Note: the PDK is modified. The flow below ran on ASAP7 with modified .lib files, in which the cells' delays, pin capacitances and power were randomly rescaled. The results are therefore not those of the original ASAP7. The other PDK files (.lef, .gds, wire RC) are unchanged.

### src/rtl/pic_param_ctrl.sv
// pic_param_ctrl: parametrised 8259-style interrupt controller with edge/level
// triggering, fixed or rotating priority, nested ISR masking, AEOI or
// commanded EOI, and a two-pulse INTA vector handshake.
// Optional build macro: PIC_SPECIAL_MASK_EN implements CTRL bit2 (SMM).
module pic_param_ctrl #(
    parameter int NUM_IRQ = 8,
    parameter int ID_W    = $clog2(NUM_IRQ),
    parameter int VEC_W   = 8
) (
    input  logic               clk,
    input  logic               rst_n,
    input  logic [NUM_IRQ-1:0] irq_i,
    input  logic               cfg_we,
    input  logic               cfg_re,
    input  logic [2:0]         cfg_addr,
    input  logic [31:0]        cfg_wdata,
    output logic [31:0]        cfg_rdata,
    output logic               int_o,
    input  logic               inta_i,
    output logic [VEC_W-1:0]   vec_o,
    output logic               vec_valid_o,
    output logic               busy_o
);

    // state | meaning
    // IDLE  | no handshake; int_o follows arbitration
    // ACK1  | grant cycle: latch winner, set ISR, clear edge IRR bit
    // WAIT2 | busy, waiting for second INTA
    // ACK2  | vector strobed; AEOI applied on exit
    typedef enum logic [1:0] {S_IDLE, S_ACK1, S_WAIT2, S_ACK2} state_t;

`ifdef PIC_SPECIAL_MASK_EN
    localparam logic [2:0] CTRL_WMASK = 3'b111;
`else
    localparam logic [2:0] CTRL_WMASK = 3'b011;
`endif

    state_t               state_q;
    logic [NUM_IRQ-1:0]   mask_q, trig_q, irr_q, irr_d, isr_q, isr_d, irq_prev_q;
    logic [VEC_W-1:0]     vbase_q, vec_q;
    logic [2:0]           ctrl_q;
    logic [ID_W-1:0]      last_id_q, last_id_d, grant_id_q;
    logic                 int_q, vec_valid_q, busy_q;
    logic [31:0]          rdata_q, rdata_d;

    logic [ID_W-1:0]      rot_base;
    logic [NUM_IRQ-1:0]   smm_mask, nest_req;
    logic                 cand_found, nest_found, top_found, cand_ok;
    logic [ID_W-1:0]      cand_id, top_id, nest_id_unused;
    logic [5:0]           cand_off, nest_off, top_off_unused;
    logic                 eoi_wr;
    logic [NUM_IRQ-1:0]   eoi_sel, grant_sel;
    logic [ID_W-1:0]      eoi_id;
    logic                 unused_wdata;

    assign unused_wdata = ^cfg_wdata;

    function automatic logic [ID_W-1:0] rot_idx(input logic [ID_W-1:0] base, input int off);
        int sum;
        sum = int'(base) + off;
        if (sum >= NUM_IRQ) sum = sum - NUM_IRQ;
        return ID_W'(sum);
    endfunction

    // Lowest offset from base wins; off is the priority rank (0 = highest).
    function automatic void pick_first(
        input  logic [NUM_IRQ-1:0] req,
        input  logic [ID_W-1:0]    base,
        output logic               found,
        output logic [ID_W-1:0]    id,
        output logic [5:0]         off
    );
        found = 1'b0;
        id    = '0;
        off   = '0;
        for (int i = NUM_IRQ - 1; i >= 0; i--) begin
            if (req[rot_idx(base, i)]) begin
                found = 1'b1;
                id    = rot_idx(base, i);
                off   = 6'(i);
            end
        end
    endfunction

`ifdef PIC_SPECIAL_MASK_EN
    assign smm_mask = ctrl_q[2] ? mask_q : '0;
`else
    assign smm_mask = '0;
`endif
    assign nest_req = isr_q & ~smm_mask;

    // Priority resolution for request candidate, nesting level and EOI target
    always_comb begin
        rot_base = '0;
        if (ctrl_q[1]) begin
            rot_base = (last_id_q == ID_W'(NUM_IRQ - 1)) ? '0 : last_id_q + ID_W'(1);
        end
        pick_first(irr_q & ~mask_q, rot_base, cand_found, cand_id, cand_off);
        pick_first(nest_req, rot_base, nest_found, nest_id_unused, nest_off);
        pick_first(isr_q, rot_base, top_found, top_id, top_off_unused);
        cand_ok = cand_found && (!nest_found || (cand_off < nest_off));
    end

    // Next IRR/ISR/last_id and read-data mux; EOI clear precedes the ACK1 set
    always_comb begin
        eoi_wr    = cfg_we && (cfg_addr == 3'd4);
        eoi_id    = cfg_wdata[8] ? cfg_wdata[ID_W-1:0] : top_id;
        eoi_sel   = '0;
        if (cfg_wdata[8]) eoi_sel = NUM_IRQ'(1) << cfg_wdata[ID_W-1:0];
        else if (top_found) eoi_sel = NUM_IRQ'(1) << top_id;
        grant_sel = '0;
        if (state_q == S_ACK1 && cand_found) grant_sel = NUM_IRQ'(1) << cand_id;

        isr_d     = isr_q;
        last_id_d = last_id_q;
        if (eoi_wr && |(isr_q & eoi_sel)) begin
            isr_d     = isr_d & ~eoi_sel;
            last_id_d = eoi_id;
        end
        isr_d = isr_d | grant_sel;
        if (state_q == S_ACK2 && ctrl_q[0]) begin
            isr_d     = isr_d & ~(NUM_IRQ'(1) << grant_id_q);
            last_id_d = grant_id_q;
        end

        irr_d = (trig_q & irq_i) |
                (~trig_q & ((irr_q & ~grant_sel) | (irq_i & ~irq_prev_q)));

        rdata_d = '0;
        if (cfg_re) begin
            case (cfg_addr)
                3'd0:    rdata_d = 32'(mask_q);
                3'd1:    rdata_d = 32'(trig_q);
                3'd2:    rdata_d = 32'(vbase_q);
                3'd3:    rdata_d = 32'(ctrl_q);
                3'd5:    rdata_d = 32'(irr_q);
                3'd6:    rdata_d = 32'(isr_q);
                default: rdata_d = '0;
            endcase
        end
    end

    // Register file, request/service registers and edge-detect history
    always_ff @(posedge clk or negedge rst_n) begin
        if (!rst_n) begin
            mask_q     <= '1;
            trig_q     <= '0;
            vbase_q    <= '0;
            ctrl_q     <= '0;
            irr_q      <= '0;
            isr_q      <= '0;
            irq_prev_q <= '0;
            last_id_q  <= ID_W'(NUM_IRQ - 1);
            rdata_q    <= '0;
        end else begin
            irq_prev_q <= irq_i;
            irr_q      <= irr_d;
            isr_q      <= isr_d;
            last_id_q  <= last_id_d;
            rdata_q    <= rdata_d;
            if (cfg_we) begin
                case (cfg_addr)
                    3'd0:    mask_q  <= cfg_wdata[NUM_IRQ-1:0];
                    3'd1:    trig_q  <= cfg_wdata[NUM_IRQ-1:0];
                    3'd2:    vbase_q <= cfg_wdata[VEC_W-1:0];
                    3'd3:    ctrl_q  <= cfg_wdata[2:0] & CTRL_WMASK;
                    default: ;
                endcase
            end
        end
    end

    // INTA handshake FSM with registered int/vector/busy outputs
    always_ff @(posedge clk or negedge rst_n) begin
        if (!rst_n) begin
            state_q     <= S_IDLE;
            grant_id_q  <= '0;
            int_q       <= 1'b0;
            vec_q       <= '0;
            vec_valid_q <= 1'b0;
            busy_q      <= 1'b0;
        end else begin
            vec_valid_q <= 1'b0;
            int_q       <= 1'b0;
            case (state_q)
                S_IDLE: begin
                    if (inta_i) begin
                        state_q <= S_ACK1;
                        busy_q  <= 1'b1;
                    end else begin
                        int_q <= cand_ok;
                    end
                end
                S_ACK1: begin
                    grant_id_q <= cand_found ? cand_id : ID_W'(NUM_IRQ - 1);
                    state_q    <= S_WAIT2;
                end
                S_WAIT2: begin
                    if (inta_i) begin
                        state_q     <= S_ACK2;
                        vec_q       <= vbase_q + VEC_W'(grant_id_q);
                        vec_valid_q <= 1'b1;
                        busy_q      <= 1'b0;
                    end
                end
                S_ACK2:  state_q <= S_IDLE;
                default: state_q <= S_IDLE;
            endcase
        end
    end

    assign cfg_rdata   = rdata_q;
    assign int_o       = int_q;
    assign vec_o       = vec_q;
    assign vec_valid_o = vec_valid_q;
    assign busy_o      = busy_q;

endmodule

### config.mk
export PLATFORM = asap7
export DESIGN_NAME = pic_param_ctrl
export DESIGN_NICKNAME = d
export VERILOG_FILES = /design/src/rtl/pic_param_ctrl.sv
export SDC_FILE = /design/constraint.sdc
export NUM_CORES = 1
export LEC_CHECK = 0
export ABC_AREA = 1
export BUFFER_PORTS_ARGS = -buffer_cell BUFx2_ASAP7_75t_R
export CAP_MARGIN = 30
export CORE_MARGIN = 0.5
export CORE_UTILIZATION = 32
export CORNER = WC
export CTS_CLUSTER_SIZE = 40
export DETAILED_ROUTE_END_ITERATION = 8
export PLACE_DENSITY = 0.58
export SLEW_MARGIN = 5
export SYNTH_ARGS = -nofsm -noshare
export SYNTH_HDL_FRONTEND = slang
export SYNTH_SLANG_ARGS = --single-unit
export WC_NLDM_LIB_FILES = /design/modified/asap7sc7p5t_AO_RVT_SS_nldm_211120.lib /design/modified/asap7sc7p5t_INVBUF_RVT_SS_nldm_220122.lib /design/modified/asap7sc7p5t_OA_RVT_SS_nldm_211120.lib /design/modified/asap7sc7p5t_SIMPLE_RVT_SS_nldm_211120.lib /design/modified/asap7sc7p5t_SEQ_RVT_SS_nldm_220123.lib
### constraint.sdc
# times in ps, capacitances in fF
create_clock -name clk -period 1078 [get_ports clk]
set_clock_uncertainty 5 [all_clocks]
set_input_delay 107.8 -clock clk [delete_from_list [all_inputs] [get_ports clk]]
set_output_delay 107.8 -clock clk [all_outputs]
set_load 0.5 [all_outputs]
### asap7_excerpts/config.mk
# From asap7/config.mk (excerpt)
# A value set with ?= is a default, which the design's own settings replace.
export DONT_USE_CELLS          = *x1p*_ASAP7* *xp*_ASAP7*
export DONT_USE_CELLS          += SDF* ICG*
export PLACE_DENSITY ?= 0.60
export MIN_ROUTING_LAYER       ?= M2
export MIN_CLK_ROUTING_LAYER   ?= M4
export MAX_ROUTING_LAYER       ?= M7
### asap7_excerpts/tech.lef
# From asap7/lef/asap7_tech_1x_201209.lef (excerpt)
LAYER M1
  TYPE ROUTING ;
  DIRECTION VERTICAL ;
  PITCH 0.036 ;
  WIDTH 0.018 ;
END M1
LAYER M2
  TYPE ROUTING ;
  DIRECTION HORIZONTAL ;
  WIDTH 0.018 ;
  PITCH 0.045 0.036 ;
END M2
LAYER M3
  TYPE ROUTING ;
  DIRECTION VERTICAL ;
  PITCH 0.036 ;
  WIDTH 0.018 ;
END M3
LAYER M4
  TYPE ROUTING ;
  DIRECTION HORIZONTAL ;
  PITCH 0.048 ;
  WIDTH 0.024 ;
END M4
LAYER M5
  TYPE ROUTING ;
  DIRECTION VERTICAL ;
  PITCH 0.048 ;
  WIDTH 0.024 ;
END M5
LAYER M6
  TYPE ROUTING ;
  DIRECTION HORIZONTAL ;
  PITCH 0.064 ;
  WIDTH 0.032 ;
END M6
LAYER M7
  TYPE ROUTING ;
  DIRECTION VERTICAL ;
  PITCH 0.064 ;
  WIDTH 0.032 ;
  TYPE ROUTING ;
  DIRECTION VERTICAL ;
END M7
# From asap7/lef/asap7sc7p5t_28_R_1x_220121a.lef (excerpt)
SITE asap7sc7p5t
  CLASS CORE ;
  SIZE 0.054 BY 0.270 ;
END asap7sc7p5t
### asap7_excerpts/setRC.tcl
# From asap7/setRC.tcl (excerpt)
# Resistance in kohm and capacitance in fF, per um of wire. Final timing uses extracted values instead.
set_layer_rc -layer M2 -resistance 4.62311E-02 -capacitance 1.84542E-01
set_layer_rc -layer M3 -resistance 3.63251E-02 -capacitance 1.53955E-01
set_layer_rc -layer M4 -resistance 2.03083E-02 -capacitance 1.89434E-01
set_layer_rc -layer M5 -resistance 1.93005E-02 -capacitance 1.71593E-01
set_layer_rc -layer M6 -resistance 1.18619E-02 -capacitance 1.76146E-01
set_layer_rc -layer M7 -resistance 1.25311E-02 -capacitance 1.47030E-01
set_wire_rc -signal -resistance 3.23151E-02 -capacitance 1.73323E-01
set_wire_rc -clock -resistance 5.13971E-02 -capacitance 1.44549E-01
### asap7_excerpts/modified/cells.lib
/* modified .lib (not the original values) */
/* Excerpt of the modified library that the flow read. Cells: for some kinds of gate, the type with
   the most instances after synthesis of run 1. It also covers part of the worst setup path after
   synthesis of run 1. Some of that path's arcs have their delay table, with only the index points
   near the path's slews and loads. Further tables are examples, with their first few index points
   only. All files have the units and conditions of the first. Other cells, attributes and tables
   are omitted. */
/* /design/modified/asap7sc7p5t_AO_RVT_SS_nldm_211120.lib (modified) */
library (asap7sc7p5t_AO_RVT_SS_nldm_211120) {
  delay_model : table_lookup;
  capacitive_load_unit (1,ff);
  leakage_power_unit : "1pW";
  time_unit : "1ps";
  voltage_unit : "1V";
  input_threshold_pct_fall : 50;
  input_threshold_pct_rise : 50;
  nom_voltage : 0.63;
  output_threshold_pct_fall : 50;
  output_threshold_pct_rise : 50;
  slew_lower_threshold_pct_fall : 10;
  slew_lower_threshold_pct_rise : 10;
  slew_upper_threshold_pct_fall : 90;
  slew_upper_threshold_pct_rise : 90;
  lu_table_template (delay_template_7x7_x1) {
    variable_1 : input_net_transition;
    variable_2 : total_output_net_capacitance;
  }
  cell (AO21x1_ASAP7_75t_R) {
    area : 0.08748;
    leakage_power () {
      value : 3717.68;
    }
    pin (Y) {
      direction : output;
      function : "(A1 * A2) + (B)";
    }
    pin (A1) {
      direction : input;
      capacitance : 0.560812;
      rise_capacitance : 0.560812;
      fall_capacitance : 0.552695;
    }
    pin (A2) {
      direction : input;
      capacitance : 0.575795;
      rise_capacitance : 0.575535;
      fall_capacitance : 0.575795;
    }
    pin (B) {
      direction : input;
      capacitance : 0.576764;
      rise_capacitance : 0.572622;
      fall_capacitance : 0.576764;
    }
  }
  cell (AOI21x1_ASAP7_75t_R) {
    area : 0.11664;
    pin (Y) {
      direction : output;
      function : "(!A1 * !B) + (!A2 * !B)";
      timing () {
        related_pin : "A2";
        timing_sense : negative_unate;
        timing_type : combinational;
        cell_rise (delay_template_7x7_x1) {
          index_1 ("10, 20, 40, 80");
          index_2 ("0.36, 0.72, 1.44, 2.88, 5.76");
          values ( \
            "17.6625, 20.6428, 26.5142, 38.1759, 61.3543", \
            "20.8585, 23.9041, 29.7738, 41.5051, 64.7078", \
            "25.3509, 29.0095, 35.8104, 47.9026, 71.1158", \
            "31.3463, 35.9188, 44.3978, 58.9852, 84.2174" \
          );
        }
      }
    }
    pin (A1) {
      direction : input;
      capacitance : 1.1221;
      rise_capacitance : 1.11268;
      fall_capacitance : 1.1221;
    }
    pin (A2) {
      direction : input;
      capacitance : 0.965034;
      rise_capacitance : 0.965034;
      fall_capacitance : 0.962582;
    }
    pin (B) {
      direction : input;
      capacitance : 1.16232;
      rise_capacitance : 1.16232;
      fall_capacitance : 1.16002;
    }
  }
}
/* /design/modified/asap7sc7p5t_INVBUF_RVT_SS_nldm_220122.lib (modified) */
library (asap7sc7p5t_INVBUF_RVT_SS_nldm_211120) {
  lu_table_template (delay_template_7x7_x1) {
    variable_1 : input_net_transition;
    variable_2 : total_output_net_capacitance;
  }
  cell (BUFx2_ASAP7_75t_R) {
    area : 0.0729;
    leakage_power () {
      value : 3602.07;
    }
    pin (Y) {
      direction : output;
      function : "A";
    }
    pin (A) {
      direction : input;
      capacitance : 0.56728;
      rise_capacitance : 0.56728;
      fall_capacitance : 0.56714;
    }
  }
  cell (BUFx6f_ASAP7_75t_R) {
    area : 0.1458;
    pin (Y) {
      direction : output;
      function : "A";
      timing () {
        related_pin : "A";
        timing_sense : positive_unate;
        timing_type : combinational;
        cell_fall (delay_template_7x7_x1) {
          index_1 ("40, 80, 160");
          index_2 ("11.52, 23.04, 46.08");
          values ( \
            "42.9237, 52.4848, 70.7667", \
            "53.218, 62.9996, 81.2923", \
            "66.815, 76.9897, 95.4847" \
          );
        }
      }
    }
    pin (A) {
      direction : input;
      capacitance : 1.25355;
      rise_capacitance : 1.25355;
      fall_capacitance : 1.25218;
    }
  }
  cell (INVx1_ASAP7_75t_R) {
    area : 0.04374;
    leakage_power () {
      value : 1364.81;
    }
    pin (Y) {
      direction : output;
      function : "!A";
    }
    pin (A) {
      direction : input;
      capacitance : 0.584554;
      rise_capacitance : 0.584554;
      fall_capacitance : 0.583893;
    }
  }
  cell (INVx2_ASAP7_75t_R) {
    area : 0.05832;
    pin (Y) {
      direction : output;
      function : "!A";
      timing () {
        related_pin : "A";
        timing_sense : negative_unate;
        timing_type : combinational;
        cell_fall (delay_template_7x7_x1) {
          index_1 ("80, 160");
          index_2 ("2.88, 5.76");
          values ( \
            "31.5432, 43.7396", \
            "42.7109, 59.8579" \
          );
        }
      }
    }
    pin (A) {
      direction : input;
      capacitance : 1.12045;
      rise_capacitance : 1.12045;
      fall_capacitance : 1.11873;
    }
  }
}
/* /design/modified/asap7sc7p5t_OA_RVT_SS_nldm_211120.lib (modified) */
library (asap7sc7p5t_OA_RVT_SS_nldm_211120) {
  lu_table_template (delay_template_7x7_x1) {
    variable_1 : input_net_transition;
    variable_2 : total_output_net_capacitance;
  }
  cell (OAI21x1_ASAP7_75t_R) {
    area : 0.11664;
    leakage_power () {
      value : 5479.43;
    }
    pin (Y) {
      direction : output;
      function : "(!A1 * !A2) + (!B)";
      timing () {
        related_pin : "A2";
        timing_sense : negative_unate;
        timing_type : combinational;
        cell_fall (delay_template_7x7_x1) {
          index_1 ("10, 20, 40, 80");
          index_2 ("0.72, 1.44, 2.88");
          values ( \
            "16.5596, 20.8473, 29.3054", \
            "19.9935, 24.455, 32.873", \
            "25.3066, 30.457, 39.915", \
            "33.0101, 39.7179, 51.1284" \
          );
        }
      }
    }
    pin (A1) {
      direction : input;
      capacitance : 1.01796;
      rise_capacitance : 1.01796;
      fall_capacitance : 1.0083;
    }
    pin (A2) {
      direction : input;
      capacitance : 0.865623;
      rise_capacitance : 0.865623;
      fall_capacitance : 0.863774;
    }
    pin (B) {
      direction : input;
      capacitance : 1.15588;
      rise_capacitance : 1.15497;
      fall_capacitance : 1.15588;
    }
  }
}
/* /design/modified/asap7sc7p5t_SIMPLE_RVT_SS_nldm_211120.lib (modified) */
library (asap7sc7p5t_SIMPLE_RVT_SS_nldm_211120) {
  lu_table_template (delay_template_7x7_x1) {
    variable_1 : input_net_transition;
    variable_2 : total_output_net_capacitance;
  }
  power_lut_template (power_template_7x7_x1) {
    variable_1 : input_transition_time;
    variable_2 : total_output_net_capacitance;
  }
  cell (AND2x2_ASAP7_75t_R) {
    area : 0.08748;
    leakage_power () {
      value : 5646.15;
    }
    pin (Y) {
      direction : output;
      function : "(A * B)";
      timing () {
        related_pin : "A";
        timing_sense : positive_unate;
        timing_type : combinational;
        cell_rise (delay_template_7x7_x1) {
          index_1 ("5, 10");
          index_2 ("1.44, 2.88");
          values ( \
            "40.7975, 48.9779", \
            "42.8534, 51.0297" \
          );
        }
      }
    }
    pin (A) {
      direction : input;
      capacitance : 0.447496;
      rise_capacitance : 0.447496;
      fall_capacitance : 0.437154;
    }
    pin (B) {
      direction : input;
      capacitance : 0.490388;
      rise_capacitance : 0.489888;
      fall_capacitance : 0.490388;
    }
  }
  cell (FAx1_ASAP7_75t_R) {
    area : 0.20412;
    leakage_power () {
      value : 5230.81;
    }
    pin (CON) {
      direction : output;
      function : "(!A * !B) + (!A * !CI) + (!B * !CI)";
      timing () {
        related_pin : "A";
        timing_sense : negative_unate;
        timing_type : combinational;
        cell_rise (delay_template_7x7_x1) {
          index_1 ("5, 10");
          index_2 ("0.72, 1.44, 2.88");
          values ( \
            "32.7972, 43.2894, 64.0974", \
            "34.713, 45.2373, 66.0952" \
          );
        }
      }
    }
    pin (SN) {
      direction : output;
      function : "(A * B * !CI) + (A * !B * CI) + (!A * B * CI) + (!A * !B * !CI)";
    }
    pin (A) {
      direction : input;
      capacitance : 1.88319;
      rise_capacitance : 1.88319;
      fall_capacitance : 1.87949;
    }
    pin (B) {
      direction : input;
      capacitance : 2.06054;
      rise_capacitance : 2.0594;
      fall_capacitance : 2.06054;
    }
    pin (CI) {
      direction : input;
      capacitance : 1.56363;
      rise_capacitance : 1.55848;
      fall_capacitance : 1.56363;
    }
  }
  cell (NAND2x1_ASAP7_75t_R) {
    area : 0.08748;
    leakage_power () {
      value : 1652.24;
    }
    pin (Y) {
      direction : output;
      function : "(!A) + (!B)";
      timing () {
        related_pin : "B";
        timing_sense : negative_unate;
        timing_type : combinational;
        cell_fall (delay_template_7x7_x1) {
          index_1 ("20, 40, 80, 160");
          index_2 ("0.72, 1.44, 2.88");
          values ( \
            "14.4714, 18.3605, 25.0931", \
            "18.6795, 24.02, 32.4273", \
            "23.9112, 31.237, 42.8625", \
            "30.0753, 40.3137, 56.2799" \
          );
        }
      }
      internal_power () {
        related_pin : "B";
        rise_power (power_template_7x7_x1) {
          index_1 ("5, 10, 20");
          index_2 ("0.72, 1.44, 2.88");
          values ( \
            "0.128512, 0.132532, 0.135456", \
            "0.123234, 0.128267, 0.131753", \
            "0.119136, 0.121851, 0.126933" \
          );
        }
      }
    }
    pin (A) {
      direction : input;
      capacitance : 0.961895;
      rise_capacitance : 0.961895;
      fall_capacitance : 0.928117;
    }
    pin (B) {
      direction : input;
      capacitance : 0.961422;
      rise_capacitance : 0.961326;
      fall_capacitance : 0.961422;
    }
  }
  cell (NOR2x1_ASAP7_75t_R) {
    area : 0.08748;
    leakage_power () {
      value : 2813.26;
    }
    pin (Y) {
      direction : output;
      function : "(!A * !B)";
      internal_power () {
        related_pin : "B";
        rise_power (power_template_7x7_x1) {
          index_1 ("5, 10");
          index_2 ("0.72, 1.44");
          values ( \
            "0.1146, 0.116268", \
            "0.111528, 0.113528" \
          );
        }
      }
    }
    pin (A) {
      direction : input;
      capacitance : 0.959009;
      rise_capacitance : 0.931354;
      fall_capacitance : 0.959009;
    }
    pin (B) {
      direction : input;
      capacitance : 0.974767;
      rise_capacitance : 0.974767;
      fall_capacitance : 0.97301;
    }
  }
  cell (NOR2x2_ASAP7_75t_R) {
    area : 0.1458;
    pin (Y) {
      direction : output;
      function : "(!A * !B)";
      timing () {
        related_pin : "B";
        timing_sense : negative_unate;
        timing_type : combinational;
        cell_rise (delay_template_7x7_x1) {
          index_1 ("20, 40");
          index_2 ("1.44, 2.88");
          values ( \
            "21.5147, 27.7096", \
            "26.7581, 34.9291" \
          );
        }
      }
    }
    pin (A) {
      direction : input;
      capacitance : 1.84633;
      rise_capacitance : 1.79371;
      fall_capacitance : 1.84633;
    }
    pin (B) {
      direction : input;
      capacitance : 1.96576;
      rise_capacitance : 1.96576;
      fall_capacitance : 1.96319;
    }
  }
  cell (OR3x1_ASAP7_75t_R) {
    area : 0.08748;
    leakage_power () {
      value : 2463.57;
    }
    pin (Y) {
      direction : output;
      function : "(A) + (B) + (C)";
      timing () {
        related_pin : "A";
        timing_sense : positive_unate;
        timing_type : combinational;
        cell_rise (delay_template_7x7_x1) {
          index_1 ("5, 10");
          index_2 ("0.72, 1.44, 2.88");
          values ( \
            "29.8387, 37.3979, 51.883", \
            "32.5438, 40.1402, 54.6935" \
          );
        }
      }
    }
    pin (A) {
      direction : input;
      capacitance : 0.560163;
      rise_capacitance : 0.560163;
      fall_capacitance : 0.559408;
    }
    pin (B) {
      direction : input;
      capacitance : 0.521121;
      rise_capacitance : 0.514395;
      fall_capacitance : 0.521121;
    }
    pin (C) {
      direction : input;
      capacitance : 0.521652;
      rise_capacitance : 0.51254;
      fall_capacitance : 0.521652;
    }
  }
  cell (TIEHIx1_ASAP7_75t_R) {
    area : 0.04374;
    leakage_power () {
      value : 1.57993;
    }
    pin (H) {
      direction : output;
      function : "1";
    }
  }
  cell (XOR2x2_ASAP7_75t_R) {
    area : 0.16038;
    leakage_power () {
      value : 5529.77;
    }
    pin (Y) {
      direction : output;
      function : "(A * !B) + (!A * B)";
      timing () {
        related_pin : "A";
        timing_sense : positive_unate;
        timing_type : combinational;
        when : "!B";
        cell_rise (delay_template_7x7_x1) {
          index_1 ("5, 10, 20");
          index_2 ("1.44, 2.88");
          values ( \
            "57.342, 67.9407", \
            "59.8704, 70.4465", \
            "64.226, 74.8018" \
          );
        }
      }
    }
    pin (A) {
      direction : input;
      capacitance : 0.906563;
      rise_capacitance : 0.838352;
      fall_capacitance : 0.906563;
    }
    pin (B) {
      direction : input;
      capacitance : 0.964237;
      rise_capacitance : 0.964237;
      fall_capacitance : 0.955673;
    }
  }
}
/* /design/modified/asap7sc7p5t_SEQ_RVT_SS_nldm_220123.lib (modified) */
library (asap7sc7p5t_SEQ_RVT_SS_nldm_220123) {
  lu_table_template (delay_template_7x7) {
    variable_1 : input_net_transition;
    variable_2 : total_output_net_capacitance;
  }
  power_lut_template (passive_power_template_7x1) {
    variable_1 : input_transition_time;
  }
  cell (DFFASRHQNx1_ASAP7_75t_R) {
    area : 0.37908;
    leakage_power () {
      value : 7968.74;
    }
    pin (QN) {
      direction : output;
      function : "IQN";
      timing () {
        related_pin : "CLK";
        timing_sense : non_unate;
        timing_type : rising_edge;
        cell_fall (delay_template_7x7) {
          index_1 ("5, 10, 20");
          index_2 ("2.88, 5.76");
          values ( \
            "108.05, 129.422", \
            "109.98, 131.337", \
            "113.81, 135.177" \
          );
        }
      }
    }
    pin (CLK) {
      direction : input;
      capacitance : 0.364545;
      rise_capacitance : 0.364545;
      fall_capacitance : 0.364053;
      internal_power () {
        when : "(!D * !RESETN * !SETN * !QN)";
        rise_power (passive_power_template_7x1) {
          index_1 ("5, 10, 20");
          values ( \
            "0.214391, 0.212803, 0.210288" \
          );
        }
      }
    }
    pin (D) {
      direction : input;
      capacitance : 0.443361;
      rise_capacitance : 0.443361;
      fall_capacitance : 0.438222;
    }
    pin (RESETN) {
      direction : input;
      capacitance : 0.591381;
      rise_capacitance : 0.591381;
      fall_capacitance : 0.588895;
    }
    pin (SETN) {
      direction : input;
      capacitance : 0.862184;
      rise_capacitance : 0.862184;
      fall_capacitance : 0.861756;
    }
    ff (IQN,IQNN) {
      clear : "!SETN";
      clocked_on : "CLK";
      next_state : "!D";
      preset : "!RESETN";
    }
  }
}
# results with the modified .lib
# Cells and area after synthesis of run 1, for the excerpt's cell types
# cell n total_area_um2
set synth_cell_usage {}
lappend synth_cell_usage {INVx1 130 5.686}
lappend synth_cell_usage {NAND2x1 110 9.623}
lappend synth_cell_usage {NOR2x1 79 6.911}
lappend synth_cell_usage {DFFASRHQNx1 77 29.189}
lappend synth_cell_usage {AO21x1 74 6.474}
lappend synth_cell_usage {AOI21x1 46 5.365}
lappend synth_cell_usage {OAI21x1 38 4.432}
lappend synth_cell_usage {BUFx2 35 2.552}
lappend synth_cell_usage {AND2x2 20 1.750}
lappend synth_cell_usage {OR3x1 15 1.312}
lappend synth_cell_usage {INVx2 7 0.408}
lappend synth_cell_usage {BUFx6f 5 0.729}
lappend synth_cell_usage {XOR2x2 3 0.481}
lappend synth_cell_usage {FAx1 2 0.408}
lappend synth_cell_usage {NOR2x2 1 0.146}
lappend synth_cell_usage {TIEHIx1 1 0.044}
lappend synth_cell_usage {{types not in the excerpt (19)} 120 14.842}
lappend synth_cell_usage {{all cells} 763 90.352}

# Cell delays on the worst setup path before layout of run 1
# OpenSTA, ideal clock, no wires.
dict set report synth_launch {
  kind {register to register}
  launch_clk_at_ps 0.0
}
# cell arc edge_in_out input_transition_ps output_load_fF arc_delay_ps
set synth_path_arcs {}
lappend synth_path_arcs {DFFASRHQNx1 {CLK to QN} {rise to fall} 0.0 4.17 115.7}
lappend synth_path_arcs {BUFx6f {A to Y} {fall to fall} 75.1 12.70 52.9}
lappend synth_path_arcs {NOR2x2 {B to Y} {fall to rise} 29.2 1.89 26.2}
lappend synth_path_arcs {NAND2x1 {B to Y} {rise to fall} 32.9 1.92 24.6}
lappend synth_path_arcs {AOI21x1 {A2 to Y} {fall to rise} 28.8 4.25 55.3}
lappend synth_path_arcs {INVx1 {A to Y} {rise to fall} 90.3 3.54 50.8}
lappend synth_path_arcs {AO21x1 {B to Y} {fall to fall} 55.7 1.96 63.5}
lappend synth_path_arcs {NAND2x1 {A to Y} {fall to rise} 35.3 3.80 49.0}
lappend synth_path_arcs {AOI21x1 {B to Y} {rise to fall} 73.0 2.22 44.9}
lappend synth_path_arcs {NAND3x1 {C to Y} {fall to rise} 47.8 0.58 36.5}
lappend synth_path_arcs {INVx1 {A to Y} {rise to fall} 39.1 1.16 21.3}
lappend synth_path_arcs {AOI21x1 {B to Y} {fall to rise} 21.8 5.11 61.4}
lappend synth_path_arcs {INVx2 {A to Y} {rise to fall} 105.6 3.44 37.8}
lappend synth_path_arcs {AOI21x1 {B to Y} {fall to rise} 41.1 1.92 42.9}
lappend synth_path_arcs {NAND2x1 {B to Y} {rise to fall} 55.3 1.92 30.0}
lappend synth_path_arcs {AOI21x1 {A2 to Y} {fall to rise} 34.4 0.93 29.5}
lappend synth_path_arcs {NOR2x1 {A to Y} {rise to fall} 47.1 0.96 34.7}
lappend synth_path_arcs {NAND2x1 {B to Y} {fall to rise} 33.1 0.87 23.7}
lappend synth_path_arcs {OAI21x1 {A2 to Y} {rise to fall} 29.1 2.70 35.0}
lappend synth_path_arcs {INVx1 {A to Y} {fall to rise} 50.1 2.80 39.9}
lappend synth_path_arcs {OAI21x1 {A2 to Y} {rise to fall} 51.3 0.96 29.4}
lappend synth_path_arcs {NAND2x1 {B to Y} {fall to rise} 31.3 0.44 19.6}
dict set report synth_path_end {
  arrival_ps 924.7
  required_ps 1035.1
  slack_ps 110.5
}

# results with the modified .lib
==> summary.txt, run 1 <==
Yosys reg bits - 77
Die height - 17.80 um
CP max stage delay - 141 ps
Sequential Power Share - 0.209
DR WL/cell - 1.897 um
Crit-path cells - NAND2x2 -> INVx2 -> AOI21x1 -> BUFx3 -> NAND2x1 -> NAND2x2 -> INVx2 -> NAND2x1 -> NAND2x2 -> NOR2x1 -> AND4x2 -> NAND2x1 -> NAND2x1 -> AOI21x1 -> NAND2x1 -> AOI21x1 -> NOR2x1 -> NAND2x1 -> OAI21x1 -> BUFx3 -> OAI21x1 -> AOI21x1
Post-route minimum period - 1037 ps
CTS max path bufs - 2
Tot GR Track Use - 0.07503
Leak - 1905 nW
Vias per inst - 6.456
Hold Violations, Final - 0
Core area - 280.2 um2
Final worst slack - 41.42 ps
Max Fclk - 964.7 MHz
R2R setup slack - 41 ps
First-pass GRT wire length - 3002 um
Worst path slowest cell - DFFASRHQNx1
Pwr Total - 0.4841 mW
Worst Hold Slack - 7.579 ps
Via Count - 6650
Critical path depth in cells - 22
Antenna cell count - 0
Vias in the first global route - 5755
Post-DP HPWL - 1596 um
DRT antenna net count - 0
Final setup vio count - 0
Fill cell count - 1463
Die area - 316.9 um2
Nets - 951
GR M3 Demand/Resource - 0.1490
Hold WC Path Type - in -> reg
Worst skew pair latency - 93 ps
Global-route M2 utilization - 0.1881
Max FO, Critical Path - 15
R2r startpoint - last_id_q[1]$_DFFE_PN1P_
RSZ-0062 raised after global routing - false
Yosys cell types - 35
Final design utilization - 0.3646
P_sw - 0.2610 mW
Starting Density - 0.3224
Min-delay src - irq_i[5]
Synthesized area per cell - 0.1184 um2
Final Wtd Congestion - 0.5697
Place WS - 8.360 ps
CP endpoint kind - register
Gate power share - 0.693
Post-Synthesis Cells - 763
Share of cells above drive strength 1 - 0.1788
Die width - 17.80 um
Drt initial violations - 149
Multi-input logic area - 50.96 um2
Post-placement cell area - 99.09 um2
Asr flop ratio synth - 1.000
GRT M4 Usage - 0.01326
Root buf cell - BUFx4
Maximum VDD drop - 1.211 mV
Crit path launch type - register
Ys Warns - 1
FF/Latch Area - 29.19 um2
CP arrival - 1090 ps
Rel. slew slack - 0.2108
Sw frac - 0.5391
Power density cells - 4738 nW/um2
WP data required - 1132 ps
Site row count - 62
Most common cell on crit path - NAND2x1
DRT Pass-1 Iters - 2
Hold path depth - 1
Terminus of the critical flop-to-flop path - isr_q[3]$_DFF_PN0_
DRC - 0
# IOs - 91
Synth top area cells - DFFASRHQNx1 (32%), NAND2x1 (11%), NOR2x1 (7.6%)
Remaining global-route overflow - 0
Reg2reg path depth - 22
Yosys top cell area share - 0.3231
Clock power share - 0.098
Most Crowded Layer GR - M2
Clk pin slew, worst setup/hold paths - 38 ps
Sequential share of the synthesized area - 0.3231
Non-Filler Instances - 1030
Worst slew pin tran - 252.6 ps
Fin area - 102.2 um2
Crit path kind - reg -> reg
Buffers added on ports - 43
Buf/Inv on CP - 4
H-tree levels - 3
CTS Buf Count - 9
Outcome - completed
P_int - 0.2213 mW
Clk sinks - 77
CTS tree - built
Period Utilization, post-route - 0.9616
Crit path max-delay family - simple AND/OR/NAND/NOR gates
Cell taking the most area after synthesis - DFFASRHQNx1
Top FF cell, synth - DFFASRHQNx1
Hold Path Sink - irq_prev_q[5]$_DFF_PN0_
Slew Viols, Final - 0
Drt total wl - 1954 um
Area grow syn2layout - 13.09%
Setup TNS - 0 ps
Cell area after synthesis - 90.35 um2
Max-Cap Viols - 0
Placed instance count - 1003
Pin count of the biggest net entering global routing - 43
[synthesized netlist by cell type, types with 2 or more instances]
| library cell | count |
|---|---|
| INVx2 | 7 |
| AO221x1 | 3 |
| NAND2x1 | 110 |
| NOR2x1 | 79 |
| FAx1 | 2 |
| OA21x2 | 30 |
| BUFx6f | 5 |
| NAND3x1 | 32 |
| NAND2x2 | 5 |
| XOR2x2 | 3 |
| AOI211x1 | 2 |
| AOI21x1 | 46 |
| BUFx3 | 4 |
| AND3x1 | 16 |
| DFFASRHQNx1 | 77 |
| AOI22x1 | 2 |
| AO32x1 | 16 |
| OR3x1 | 15 |
| AO21x1 | 74 |
| AND2x2 | 20 |
| OAI21x1 | 38 |
| BUFx2 | 35 |
| INVx1 | 130 |
[worst max path at each step]
stage	end	startpoint
6_report	isr_q[3]$_DFF_PN0_	last_id_q[1]$_DFFE_PN1P_
5_1_grt	isr_q[7]$_DFF_PN0_	last_id_q[1]$_DFFE_PN1P_
4_1_cts	isr_q[7]$_DFF_PN0_	ctrl_q[1]$_DFFE_PN0P_
3_5_place_dp	isr_q[7]$_DFF_PN0_	ctrl_q[1]$_DFFE_PN0P_
3_3_place_gp	isr_q[4]$_DFF_PN0_	ctrl_q[1]$_DFFE_PN0P_
2_1_floorplan	last_id_q[0]$_DFFE_PN1P_	last_id_q[0]$_DFFE_PN1P_
[layout make-up]
type,count,share of cell area
tap,124,0.03539
timing repair buffer,73,0.05437
clock buffer,12,0.01727
tie,101,0.04324
inverter,139,0.06164
multi-input combinational,500,0.4987
clock inverter,4,0.003710
sequential,77,0.2857
[layout by cell type, fill, tap and decap left out, types with 3 or more instances in the layout]
cell and instances:
NAND3x1 32, TIEHIx1 77, AO221x1 3, BUFx4 9
XOR2x2 3, AO21x1 74, INVx2 6, AO32x1 16
NOR2x1 78, NAND2x1 110, BUFx2 65, BUFx3 6
AOI21x1 46, AND3x1 16, OAI21x1 38, INVx1 130
TIELOx1 24, OA21x2 30, NAND2x2 5, OR3x1 15
AND2x2 20, INVx3 3, DFFASRHQNx1 77
[power by group through the flow]
stage | registers [mW] | logic (mW) | clock network, mW
CTS | 0.101 | 0.333 | 0.0483
global placement | 0.103 | 0.330 | 0
floorplan | 0.0985 | 0.291 | 0
finish | 0.101 | 0.335 | 0.0475
detailed placement | 0.103 | 0.331 | 0
global route | 0.102 | 0.353 | 0.0502
[flip-flops by register name, indices dropped and copies added, names as in the netlist]
name and cells:
grant_id_q 3, vbase_q 8, last_id_q 3, int_o 1
mask_q 8, vec_valid_o 1, trig_q 8, isr_q 8
irr_q 8, irq_prev_q 8, vec_o 8, cfg_rdata 8
busy_o 1, state_q 2, ctrl_q 2
[cell families (layout without fill, tap and decap cells)]
kind of cell	Yosys count	after routing	share of synthesized area
simple gates	280	280	0.3011
buf+inv	184	228	0.1126
compound gates	214	214	0.2509
flops	77	77	0.3231
other cells	2	101	0.0009682
xor+xnor	3	3	0.005325
fa+ha+maj	3	3	0.005971
[layer usage]
layer	routed length (um)	up-vias
M7	0	-
M6	0	0
M5	38	0
M4	128	47
M3	954	291
M2	833	3710
M1	-	2602
[repair_timing]
item | CTS | global route
hold buffers | 0 | 3
setup endpoints to repair | 1 | 11
setup buffers | 3 | 5
pin swaps | 0 | 1
gates resized for setup | 0 | 5
endpoints found under the hold margin | 0 | 3
Note: power is estimated with default switching activity, not from simulation.
==> run 2: changes to the inputs <==
--- a/config.mk
+++ b/config.mk
@@ -14,6 +14,7 @@
 export CTS_CLUSTER_SIZE = 40
 export DETAILED_ROUTE_END_ITERATION = 8
 export PLACE_DENSITY = 0.58
+export REMOVE_ABC_BUFFERS = 1
 export SLEW_MARGIN = 5
 export SYNTH_ARGS = -nofsm -noshare
 export SYNTH_HDL_FRONTEND = slang
==> constraint.sdc (replaced) <==
# times in ps, capacitances in fF
create_clock -name clk -period 1078 [get_ports clk]
set_clock_uncertainty 5 [all_clocks]
set_input_delay 53.9 -clock clk [delete_from_list [all_inputs] [get_ports clk]]
set_output_delay 53.9 -clock clk [all_outputs]
set_load 0.5 [all_outputs]
# results with the modified .lib
==> run 2 against run 1 <==
Effect of this change: the flow now finishes with violations (negative hold slack); sequential power barely moved; largest cell class unchanged; global-route usage is 0.27 points higher; die area unchanged; utilization grew 0.80 points; combinational power increased by 1%; cell count grew 3.0%; maximum frequency up 0.14%; critical endpoint is now irr_q[4]$_DFF_PN0_; first-iteration DRC count down 32%; critical path type unchanged; non-clock buffer count is 31 higher.
==> summary.txt, run 2 (synthesis gave the netlist of run 1 again) <==
Drt initial violations - 102
Routed length on M2 - 815 um
Period Utilization, post-route - 0.9602
DRT Pass-1 Iters - 4
# IOs - 91
Power density cells - 4668 nW/um2
Clk sinks - 77
Worst skew pair latency - 95 ps
Buffers added on ports - 43
Max Fclk - 966.1 MHz
Root buf cell - BUFx4
Die width - 17.80 um
Area grow syn2layout - 15.57%
Share of cells above drive strength 1 - 0.2070
Max FO, Critical Path - 14
Remaining global-route overflow - 0
Post-DP HPWL - 1610 um
Maximum VDD drop - 1.142 mV
Drt total wl - 1985 um
Setup TNS - 0 ps
Antenna cell count - 0
DRT antenna net count - 0
Crit path launch type - register
Violated checks - negative hold slack
FF/Latch Area - 29.19 um2
Outcome - finished with violations
Pin count of the biggest net entering global routing - 48
Final design utilization - 0.3726
Commonest non-fill, non-tap cell in the layout - INVx1
Site row count - 62
DR WL/cell - 1.871 um
CTS tree - built
Core area - 280.2 um2
Post-route minimum period - 1035 ps
Crit path kind - reg -> reg
Hold Violations, Final - 5
Rel. slew slack - 0.1854
M3 WL post-DR - 954 um
Clk pin slew, worst setup/hold paths - 37 ps
Nets - 982
Die height - 17.80 um
Final setup vio count - 0
Vias per inst - 6.409
RSZ-0062 raised after global routing - false
Max-Cap Viols - 0
Slew Viols, Final - 0
CTS max path bufs - 2
First-pass GRT wire length - 3105 um
M4 routed WL - 157 um
Worst Hold Slack - -0.7489 ps
Final Wtd Congestion - 0.5896
Commonest non-fill, non-tap cells in the layout - INVx1 (130), NAND2x1 (110), BUFx2 (96)
Multi-input logic area - 51.09 um2
CP endpoint kind - register
Tot GR Track Use - 0.07772
Die area - 316.9 um2
Starting Density - 0.3224
CTS Buf Count - 9
Via Count - 6800
H-tree levels - 3
CP arrival - 1096 ps
Fill cell count - 1493
Hold WC Path Type - in -> async
WP data required - 1139 ps
DRC - 0
Worst slew pin tran - 260.7 ps
Leak - 1959 nW
Vias in the first global route - 6080
## run 2: cell types whose count changed in the layout (fill, tap and decap cells not counted), sizes merged
cell	change
INV	+1
BUF	+30
## run 2: path summary, 6_finish.rpt
path                                    endpoint             startpoint  depth (start not counted)  slack (ps)
min in group clk           ctrl_q[1]$_DFFE_PN0P_           cfg_wdata[1]                          2           6
hold / removal                   int_o$_DFF_PN0_                  rst_n                          2        -0.7
setup / recovery              irr_q[4]$_DFF_PN0_  ctrl_q[1]$_DFFE_PN0P_                         19          43
hold reg to reg             vec_o[5]$_DFFE_PN0P_   vec_o[5]$_DFFE_PN0P_                          1          85
setup reg to reg              irr_q[4]$_DFF_PN0_  ctrl_q[1]$_DFFE_PN0P_                         19          43
max in group asynchronous  mask_q[0]$_DFFE_PN1P_                  rst_n                          3         832
## run 2: power breakdown
| part | internal [mW] | leakage, nW | switching [mW] | total, mW |
|---|---|---|---|---|
| clock network | 0.0213 | 69.0 | 0.0244 | 0.0457 |
| logic | 0.116 | 1530 | 0.223 | 0.340 |
| registers | 0.0841 | 362 | 0.0167 | 0.101 |
## run 2: routing by layer
| metal | global-route usage | vias to the layer above | part of all wire |
|---|---|---|---|
| M7 | 0 | - | 0 |
| M6 | 0 | 0 | 0 |
| M5 | 0.02024 | 0 | 0.029 |
| M4 | 0.01842 | 68 | 0.079 |
| M3 | 0.1497 | 345 | 0.48 |
| M2 | 0.1923 | 3723 | 0.41 |
| M1 | - | 2664 | - |
## run 2: repair_timing
action                                 CTS  global route
setup endpoints to repair                8            16
resized for setup                        0             7
hold buffers                            21             6
pin swaps                                0             1
endpoints found under the hold margin   48             6
setup buffers                            2             9
## run 2: final cells by class
class	count	share of cell area
repair buffers	104	0.07484
multi-input cells	500	0.4892
clock inverters	5	0.004189
well taps	124	0.03463
clock buffers	11	0.01494
inverters	139	0.06032
flip-flops and latches	77	0.2795
tie cells	101	0.04231
## run 2: metrics by stage
| step | setup WS, ps | cells | power (mW) | instance area [um2] |
|---|---|---|---|---|
| finish | 42.92 | 1061 | 0.4874 | 104.4 |
| global route | 0.6704 | 1061 | 0.5111 | 104.4 |
| CTS | 15.82 | 1046 | 0.4837 | 103.0 |
| detailed placement | -25.49 | 1007 | 0.4358 | 99.28 |
| global placement | -3.776 | 1007 | 0.4341 | 99.28 |
| floorplan | -242.9 | 817 | 0.3817 | 90.79 |
## run 2: critical path, cell delays in order, from the launching register on
cell         delay [ps]
DFFASRHQNx1         121
INVx6                40
NAND2x2              58
BUFx4f               58
NOR2x1               32
AO21x1               53
AND2x2               50
AO21x1               51
OR3x1                90
OAI21x1              56
OAI21x1              40
NAND2x1              23
AND2x2               56
INVx1                20
AOI21x1              49
INVx1                52
NAND2x1              34
INVx1                30
NAND2x1              37
AO21x1               45
==> run 3: changes to the inputs <==
--- a/config.mk
+++ b/config.mk
@@ -8,12 +8,12 @@
 export ABC_AREA = 1
 export BUFFER_PORTS_ARGS = -buffer_cell BUFx2_ASAP7_75t_R
 export CAP_MARGIN = 30
-export CORE_MARGIN = 0.5
 export CORE_UTILIZATION = 32
 export CORNER = WC
 export CTS_CLUSTER_SIZE = 40
 export DETAILED_ROUTE_END_ITERATION = 8
 export PLACE_DENSITY = 0.58
+export RECOVER_POWER = 100
 export REMOVE_ABC_BUFFERS = 1
 export SLEW_MARGIN = 5
 export SYNTH_ARGS = -nofsm -noshare
# results with the modified .lib
==> run 3 against run 2 <==
Effect of this change: the run now ends clean; routed wire length rose by 1.6%; combinational power barely moved; clock power rose by 14%; largest cell class unchanged.
==> summary.txt, run 3 (synthesis gave the netlist of run 1 again) <==
Rel. slew slack - 0.03005
Area grow syn2layout - 15.07%
# IOs - 91
DRC - 0
First-pass GRT wire length - 3104 um
Die area - 353.6 um2
Final setup vio count - 0
Via Count - 6687
Commonest non-fill, non-tap cell in the layout - INVx1
Tot GR Track Use - 0.07077
Crit path kind - reg -> reg
Max-Cap Viols - 0
RSZ-0062 raised after global routing - false
Site row count - 61
Remaining global-route overflow - 0
Crit path launch type - register
CP endpoint kind - register
Commonest non-fill, non-tap cells in the layout - INVx1 (130), NAND2x1 (110), BUFx2 (88)
Fin area - 104.0 um2
Clk sinks - 77
Core area - 275.7 um2
DR WL/cell - 1.923 um
CTS tree - built
Vias per inst - 6.375
Maximum VDD drop - 1.022 mV
Period Utilization, post-route - 0.9780
Max FO, Critical Path - 19
Root buf cell - BUFx4
Slew Viols, Final - 0
Post-route minimum period - 1054 ps
Fill cell count - 1510
Routed length on M2 - 829 um
Die height - 18.80 um
Setup TNS - 0 ps
Worst path slowest cell - DFFASRHQNx1
Pwr Total - 0.4913 mW
Max Fclk - 948.5 MHz
Gate power share - 0.689
Leak - 1953 nW
Worst skew pair latency - 92 ps
Clk pin slew, worst setup/hold paths - 38 ps
Place WS - 10.11 ps
H-tree levels - 3
Drt total wl - 2017 um
Worst slew pin tran - 310.4 ps
Crit-path cells - BUFx3 -> NAND2x2 -> BUFx6f -> NOR2x1 -> AO21x1 -> AND2x2 -> AO21x1 -> OR3x1 -> OAI21x1 -> OAI21x1 -> NAND2x1 -> AND2x2 -> INVx1 -> AOI21x1 -> INVx1 -> NAND2x1 -> INVx1 -> NAND2x1 -> AO21x1
Post-placement cell area - 98.98 um2
CTS max path bufs - 2
WP data required - 1138 ps
Pin count of the biggest net entering global routing - 47
Hold WC Path Type - in -> reg
P_sw - 0.2624 mW
Nets - 972
Outcome - completed
Starting Density - 0.3277
Drt initial violations - 81
CP arrival - 1114 ps
Post-DP HPWL - 1631 um
Sequential Power Share - 0.205
Sw frac - 0.5341
DRT Pass-1 Iters - 4
P_int - 0.2270 mW
Die width - 18.80 um
CTS Buf Count - 9
Placed instance count - 1001
Share of cells above drive strength 1 - 0.1985
Final worst slack - 23.70 ps
Final Wtd Congestion - 0.6099
Non-Filler Instances - 1049
Vias in the first global route - 5896
Hold Violations, Final - 0
CP max stage delay - 116 ps
M3 WL post-DR - 942 um
Antenna cell count - 0
M4 routed WL - 162 um
Buffers added on ports - 43
Power density cells - 4726 nW/um2
Clock power share - 0.106
DRT antenna net count - 0
-- run 3: area by class of cell --
class                      instances  area, um2  share of cell area
clock buffer                      12      1.997             0.01921
clock inverter                     4     0.3499            0.003366
inverter                         139      6.284             0.06044
multi-input combinational        500      51.09              0.4914
sequential                        77      29.19              0.2807
tap                              122      3.558             0.03422
tie                              101      4.418             0.04249
timing repair buffer              94      7.086             0.06815
-- run 3: metrics by stage --
stage,hold slack (ps),utilization
global placement,56.23,0.3590
finish,3.877,0.3771
floorplan,4.344,-
global route,0.08729,0.3771
CTS,1.327,0.3728
detailed placement,56.28,0.3590
-- run 3: power by group through the flow --
stage | Sequential (mW) | Clock [mW] | Combinational, mW
final | 0.101 | 0.0519 | 0.339
after global routing | 0.102 | 0.0546 | 0.358
after CTS | 0.102 | 0.0528 | 0.332
after detailed placement | 0.104 | 0 | 0.330
after global placement | 0.104 | 0 | 0.329
after floorplan | 0.104 | 0 | 0.277
-- run 3: metal layers --
metal  GRT usage  vias to the layer above  share of wire
M1             -                     2643              -
M2        0.1770                     3639           0.41
M3        0.1344                      339           0.47
M4       0.01458                       66          0.080
M5       0.02167                        0          0.041
M6             0                        0              0
M7             0                        -              0
-- run 3: worst max-delay path, delay by kind of cell, from the launching register on --
family | cells | cell delay, ps
AO/OA/AOI/OAI | 6 | 296
AND/OR/NAND/NOR | 8 | 387
flip-flops | 1 | 116
buffers and inverters | 5 | 213
-- run 3: worst paths after layout --
path                                          start                     to  slack [ps]  cells after the start
setup / recovery           last_id_q[0]$_DFFE_PN1P_     irr_q[4]$_DFF_PN0_          24                     19
hold / removal                         cfg_wdata[1]  ctrl_q[1]$_DFFE_PN0P_           4                      2
setup reg to reg           last_id_q[0]$_DFFE_PN1P_     irr_q[4]$_DFF_PN0_          24                     19
hold reg to reg                vec_o[5]$_DFFE_PN0P_   vec_o[5]$_DFFE_PN0P_          85                      1
max in group asynchronous                     rst_n  mask_q[6]$_DFFE_PN1P_         749                      4
min in group asynchronous                     rst_n  ctrl_q[1]$_DFFE_PN0P_          49                      3
-- run 3: what timing repair did --
item | in CTS | in global routing
gates resized for setup | 0 | 4
endpoints found under the hold margin | 47 | 6
hold buffers | 20 | 6
setup endpoints to repair | 0 | 9
setup buffers | 0 | 6
